### config.mk
export PLATFORM = asap7
export DESIGN_NAME = uart_cmd_receiver_flat
export DESIGN_NICKNAME = d
export VERILOG_FILES = /design/src/rtl/uart_cmd_receiver_if.sv /design/src/rtl/uart_cmd_receiver.sv /design/src/flat_wrapper.sv
export SDC_FILE = /design/constraint.sdc
export NUM_CORES = 1
export LEC_CHECK = 0
export BUFFER_PORTS_ARGS = -buffer_cell BUFx3_ASAP7_75t_R
export CORE_MARGIN = 1
export CORE_UTILIZATION = 25
export CORNER = TC
export CTS_CLUSTER_SIZE = 8
export DETAILED_ROUTE_END_ITERATION = 8
export PLACE_DENSITY_LB_ADDON = 0.3
export SETUP_SLACK_MARGIN = 10.0
export SLEW_MARGIN = 0
export SYNTH_ARGS = -nofsm -noshare
export SYNTH_HDL_FRONTEND = slang
export SYNTH_SLANG_ARGS = --single-unit
### constraint.sdc
# times in ps, capacitances in fF
create_clock -name clock -period 480 [get_ports clock]
set_clock_uncertainty 15 [all_clocks]
set_input_delay 72 -clock clock [delete_from_list [all_inputs] [get_ports clock]]
set_output_delay 72 -clock clock [all_outputs]
set_load 3 [all_outputs]
### src/rtl/uart_cmd_receiver_if.sv
// Command bundle from the UART receive stage to the decoder/transmitter.
// master drives op/data and the one-cycle strobes.
interface uart_cmd_receiver_if;
  logic [7:0]  op;
  logic [31:0] data;
  logic        execute;
  logic        xon;
  logic        xoff;
  logic        id;
  logic        frame_err;

  modport master (
    output op, data, execute, xon, xoff, id, frame_err
  );

  modport slave (
    input op, data, execute, xon, xoff, id, frame_err
  );
endinterface

### src/rtl/uart_cmd_receiver.sv
// 8N1 UART receiver with short/long command assembly.
// Emits execute plus xon/xoff/id pulses for the host link.
module uart_cmd_receiver #(
  parameter int FREQ  = 100000000,
  parameter int RATE  = 115200,
  parameter int CNT_W = 16
) (
  input  logic clock,
  input  logic reset,
  input  logic trxClock,
  input  logic rx,
  uart_cmd_receiver_if.master cmd
);

  localparam int BITLENGTH = FREQ / RATE;
  localparam logic [CNT_W-1:0] FULL = CNT_W'(BITLENGTH);
  localparam logic [CNT_W-1:0] HALF = CNT_W'(BITLENGTH / 2);

  typedef enum logic [2:0] {
    IDLE, START, DATA, STOP, WAIT_HIGH
  } state_t;

  state_t     state_q, state_d;
  logic [CNT_W-1:0] cnt_q, cnt_d, cnt_inc;
  logic [2:0] bit_q, bit_d;
  logic [7:0] shift_q, shift_d;
  logic       rx_meta, rxs;
  logic       byte_ok, stop_bad;

  logic [2:0]  byte_idx;
  logic [7:0]  hold_op;
  logic [23:0] arg;

  always_ff @(posedge clock or posedge reset) begin
    if (reset) begin
      rx_meta <= 1'b1;
      rxs     <= 1'b1;
    end else begin
      rx_meta <= rx;
      rxs     <= rx_meta;
    end
  end

  always_ff @(posedge clock or posedge reset) begin
    if (reset) begin
      state_q <= IDLE;
      cnt_q   <= '0;
      bit_q   <= '0;
      shift_q <= '0;
    end else begin
      state_q <= state_d;
      cnt_q   <= cnt_d;
      bit_q   <= bit_d;
      shift_q <= shift_d;
    end
  end

  // An event fires on the tick that brings the counter to its target.
  always_comb begin
    state_d  = state_q;
    cnt_d    = cnt_q;
    bit_d    = bit_q;
    shift_d  = shift_q;
    byte_ok  = 1'b0;
    stop_bad = 1'b0;
    cnt_inc  = cnt_q + 1'b1;
    unique case (state_q)
      IDLE: begin
        if (!rxs) begin
          state_d = START;
          cnt_d   = '0;
        end
      end
      START: begin
        if (trxClock) begin
          if (cnt_inc == HALF) begin
            cnt_d = '0;
            bit_d = '0;
            state_d = rxs ? IDLE : DATA;
          end else begin
            cnt_d = cnt_inc;
          end
        end
      end
      DATA: begin
        if (trxClock) begin
          if (cnt_inc == FULL) begin
            cnt_d   = '0;
            shift_d = {rxs, shift_q[7:1]};
            bit_d   = bit_q + 3'd1;
            if (bit_q == 3'd7) state_d = STOP;
          end else begin
            cnt_d = cnt_inc;
          end
        end
      end
      STOP: begin
        if (trxClock) begin
          if (cnt_inc == FULL) begin
            cnt_d = '0;
            if (rxs) begin
              byte_ok = 1'b1;
              state_d = IDLE;
            end else begin
              stop_bad = 1'b1;
              state_d  = WAIT_HIGH;
            end
          end else begin
            cnt_d = cnt_inc;
          end
        end
      end
      WAIT_HIGH: begin
        if (rxs) state_d = IDLE;
      end
      default: state_d = IDLE;
    endcase
  end

  always_ff @(posedge clock or posedge reset) begin
    if (reset) begin
      cmd.op        <= '0;
      cmd.data      <= '0;
      cmd.execute   <= 1'b0;
      cmd.xon       <= 1'b0;
      cmd.xoff      <= 1'b0;
      cmd.id        <= 1'b0;
      cmd.frame_err <= 1'b0;
      byte_idx      <= '0;
      hold_op       <= '0;
      arg           <= '0;
    end else begin
      cmd.execute   <= 1'b0;
      cmd.xon       <= 1'b0;
      cmd.xoff      <= 1'b0;
      cmd.id        <= 1'b0;
      cmd.frame_err <= stop_bad;
      if (stop_bad) begin
        byte_idx <= '0;
      end else if (byte_ok) begin
        unique case (byte_idx)
          3'd0: begin
            if (!shift_q[7]) begin
              cmd.op      <= shift_q;
              cmd.data    <= '0;
              cmd.execute <= 1'b1;
              cmd.xon     <= (shift_q == 8'h11);
              cmd.xoff    <= (shift_q == 8'h13);
              cmd.id      <= (shift_q == 8'h02);
            end else begin
              hold_op  <= shift_q;
              byte_idx <= 3'd1;
            end
          end
          3'd1: begin
            arg[7:0] <= shift_q;
            byte_idx <= 3'd2;
          end
          3'd2: begin
            arg[15:8] <= shift_q;
            byte_idx  <= 3'd3;
          end
          3'd3: begin
            arg[23:16] <= shift_q;
            byte_idx   <= 3'd4;
          end
          default: begin
            cmd.op      <= hold_op;
            cmd.data    <= {shift_q, arg};
            cmd.execute <= 1'b1;
            byte_idx    <= '0;
          end
        endcase
      end
    end
  end

endmodule

### src/flat_wrapper.sv
// flat-port wrapper written by rule: the top's interface ports become plain ports
module uart_cmd_receiver_flat 
#(
  parameter int FREQ  = 100000000,
  parameter int RATE  = 115200,
  parameter int CNT_W = 16
)
  (clock, reset, trxClock, rx, cmd_op, cmd_data, cmd_execute, cmd_xon, cmd_xoff, cmd_id, cmd_frame_err);
  uart_cmd_receiver_if cmd_i ();
  input  logic clock;
  input  logic reset;
  input  logic trxClock;
  input  logic rx;
  output wire logic [$bits(cmd_i.op)-1:0] cmd_op;
  output wire logic [$bits(cmd_i.data)-1:0] cmd_data;
  output wire logic [$bits(cmd_i.execute)-1:0] cmd_execute;
  output wire logic [$bits(cmd_i.xon)-1:0] cmd_xon;
  output wire logic [$bits(cmd_i.xoff)-1:0] cmd_xoff;
  output wire logic [$bits(cmd_i.id)-1:0] cmd_id;
  output wire logic [$bits(cmd_i.frame_err)-1:0] cmd_frame_err;
  assign cmd_op = cmd_i.op;
  assign cmd_data = cmd_i.data;
  assign cmd_execute = cmd_i.execute;
  assign cmd_xon = cmd_i.xon;
  assign cmd_xoff = cmd_i.xoff;
  assign cmd_id = cmd_i.id;
  assign cmd_frame_err = cmd_i.frame_err;
  uart_cmd_receiver #(.FREQ(FREQ), .RATE(RATE), .CNT_W(CNT_W)) u_core (.clock(clock), .reset(reset), .trxClock(trxClock), .rx(rx), .cmd(cmd_i));
endmodule
==> flow_summary.json <==
{
  "status": "finished, final reports clean",
  "ctsLongestPathBuffers": 2,
  "ff2ff_setup_slack_ps": 37,
  "coreArea_um2": 338,
  "clkTransAtPathRegs_ps": 34,
  "port_buffers": 48,
  "cp.arrival_ps": 477,
  "htree_num_levels": 3,
  "finalMaxSlewViolations": 0,
  "maxSlewHeadroom_pct": 53.9,
  "cellPowerDensity_nw_per_um2": 5580,
  "r2r_cells": 7,
  "cts_hold_buf": 2,
  "crit_path_end_kind": "flip-flop",
  "cap_violations": 0,
  "worst_slew_pin_slew_ps": 148,
  "syn_inst": 583,
  "avgSynthCellArea_um2": 0.146,
  "synth_ff_type": "DFFASRHQNx1",
  "firstDrtPassIters": 4,
  "gp_congestion": 0.540,
  "cts_tree": "done",
  "ys_ff_latch": 112,
  "dieArea_um2": 418,
  "post-route-period-util_pct": 92.2,
  "ant_nets": 0,
  "hp-class": "input port to async pin",
  "wire_per_inst_um": 1.91,
  "async_reset_ff_share_pct": 100,
  "grt_max_degree": 52,
  "drive_gt1_share_pct": 24.2,
  "rows": 68,
  "startpoint_type": "flip-flop",
  "r2r_start": "u_core.cnt_q[8]",
  "pre_cts_ws_ps": 42.1,
  "start_util_pct": 25.2,
  "leakage_uw": 0.0833,
  "chipWidth_um": 20.4,
  "cp-startpoint": "u_core.cnt_q[8]",
  "vias": 5528,
  "area_growth_pct": 16.5,
  "synthesis.area_um2": 85.0,
  "cp.required_ps": 514,
  "ir_drop_uv": 1760,
  "cts_made_buffers": 9,
  "synthDistinctLibCells": 32,
  "grt_pass1_wl_mm": 2.70,
  "tns_ps": 0,
  "rsz0062_at_grt": "false",
  "cts.sinks": 112,
  "num_antenna_cells": 0,
  "power_uw": 553,
  "grt-ovfl-total": 0,
  "crit_fanout": 10,
  "critical_path_class": "flip-flop to flip-flop",
  "grt_use_total_pct": 5.02,
  "ctsResizeCount": 0,
  "whs_ps": 9.78,
  "pin_count": 49,
  "reg2reg_to": "u_core.arg[16]",
  "drc_errors": 0,
  "hold_viol": 0,
  "first_iter_violations": 117,
  "min_period_ps": 443,
  "synth_seq_area_share_pct": 49.9,
  "fin_nets": 741,
  "final_cell_mix": "DFFASRHQNx1, TIEHIx1, INVx1, BUFx3, AND2x2",
  "post-cts-setup-buffers": 0,
  "dp_hpwl_mm": 1.17,
  "cts_root_buffer": "BUFx4",
  "drt_wl_total_mm": 1.67,
  "clock.fmax_mhz": 2260,
  "viasPerCell": 6.30,
  "finalSetupViolCount": 0,
  "die_h_um": 20.4,
  "first_global_vias": 5226,
  "layout_setup_ws_ps": 37.3,
  "ys_warn_count": 1,
  "clock_latency_ps": 69
}
-- registers in the layout, summed over array words and instances (netlist names), 3 cells and up --
register	count
u_core.bit_q	3
u_core.hold_op	8
u_core.cmd.data	32
u_core.shift_q	8
u_core.state_q	3
u_core.arg	24
u_core.cmd.op	8
u_core.cnt_q	16
u_core.byte_idx	3
-- per-layer routing --
layer	global-route usage [%]	share of wire, %	wire length, um
M2	12.3	44	732
M7	0	0	0
M3	9.98	49	823
M5	1.05	1.4	24
M6	0	0	0
M4	1.17	5.4	91
-- worst max-delay path by stage --
stage / slack, ps / endpoint / cells past startpoint
3_5_place_dp: 42 / u_core.cmd.data[29] / 8
3_3_place_gp: 46 / u_core.arg[19] / 7
6_report: 37 / u_core.arg[16] / 7
5_1_grt: 27 / u_core.arg[20] / 7
2_1_floorplan: 60 / u_core.cmd.data[17] / 9
4_1_cts: 39 / u_core.arg[16] / 7
-- area by class of cell --
type / count / area [um^2]
clock buffer: 9 / 0.919
timing repair buffer: 72 / 6.44
tie: 112 / 4.90
multi-input combinational: 354 / 35.6
clock inverter: 6 / 1.36
sequential: 112 / 42.5
inverter: 76 / 3.35
fill: 1587 / 239
tap: 136 / 3.97
-- cell usage after synthesis, drive strengths merged (9+ instances only) --
library cell    n  share of area (%)
AND2           59                6.1
AND3           23                2.4
AND4            9                1.1
AO21           24                2.5
AOI21          45                6.2
BUF            40                4.2
DFFASRHQN     112                 50
INV            76                3.9
NAND2          17                1.7
NOR2           18                1.9
OA21           14                1.7
OAI21          41                5.6
OR3            53                5.5
OR4            11                1.3
-- cell families (layout without fill, tap and decap cells) --
kind of cell | count (synthesis) | in the layout | share of synthesized area (%)
and+or+nand+nor | 211 | 211 | 22.7
AOI/OAI and AO/OA | 140 | 140 | 18.6
buffers and inverters | 116 | 163 | 8.09
DFF | 112 | 112 | 49.9
xor gates and xnor gates | 3 | 3 | 0.566
other | 1 | 112 | 0.0514
-- per-stage QoR --
stage,util (%),cell area (um^2),std cells
final,29.3,99.0,877
after global routing,29.3,99.0,877
after CTS,29.3,99.0,877
after detailed placement,28.6,96.6,860
after global placement,28.6,96.6,860
after floorplan,-,89.9,694
-- critical path, cell delays in order, from the launching register on --
cell and delay [ps]:
DFFASRHQNx1 90, OR4x1 53, OR3x2 46, OR3x1 43
AO22x2 45, OR5x1 79, AND2x2 36, AOI21x1 12
-- power breakdown --
part           internal, uW  switching, uW  leakage (uW)
logic                  59.2           84.8        0.0594
clock network          44.3            104       0.00202
registers               247           12.9        0.0219
No activity file was read; power rests on OpenSTA's default activity.
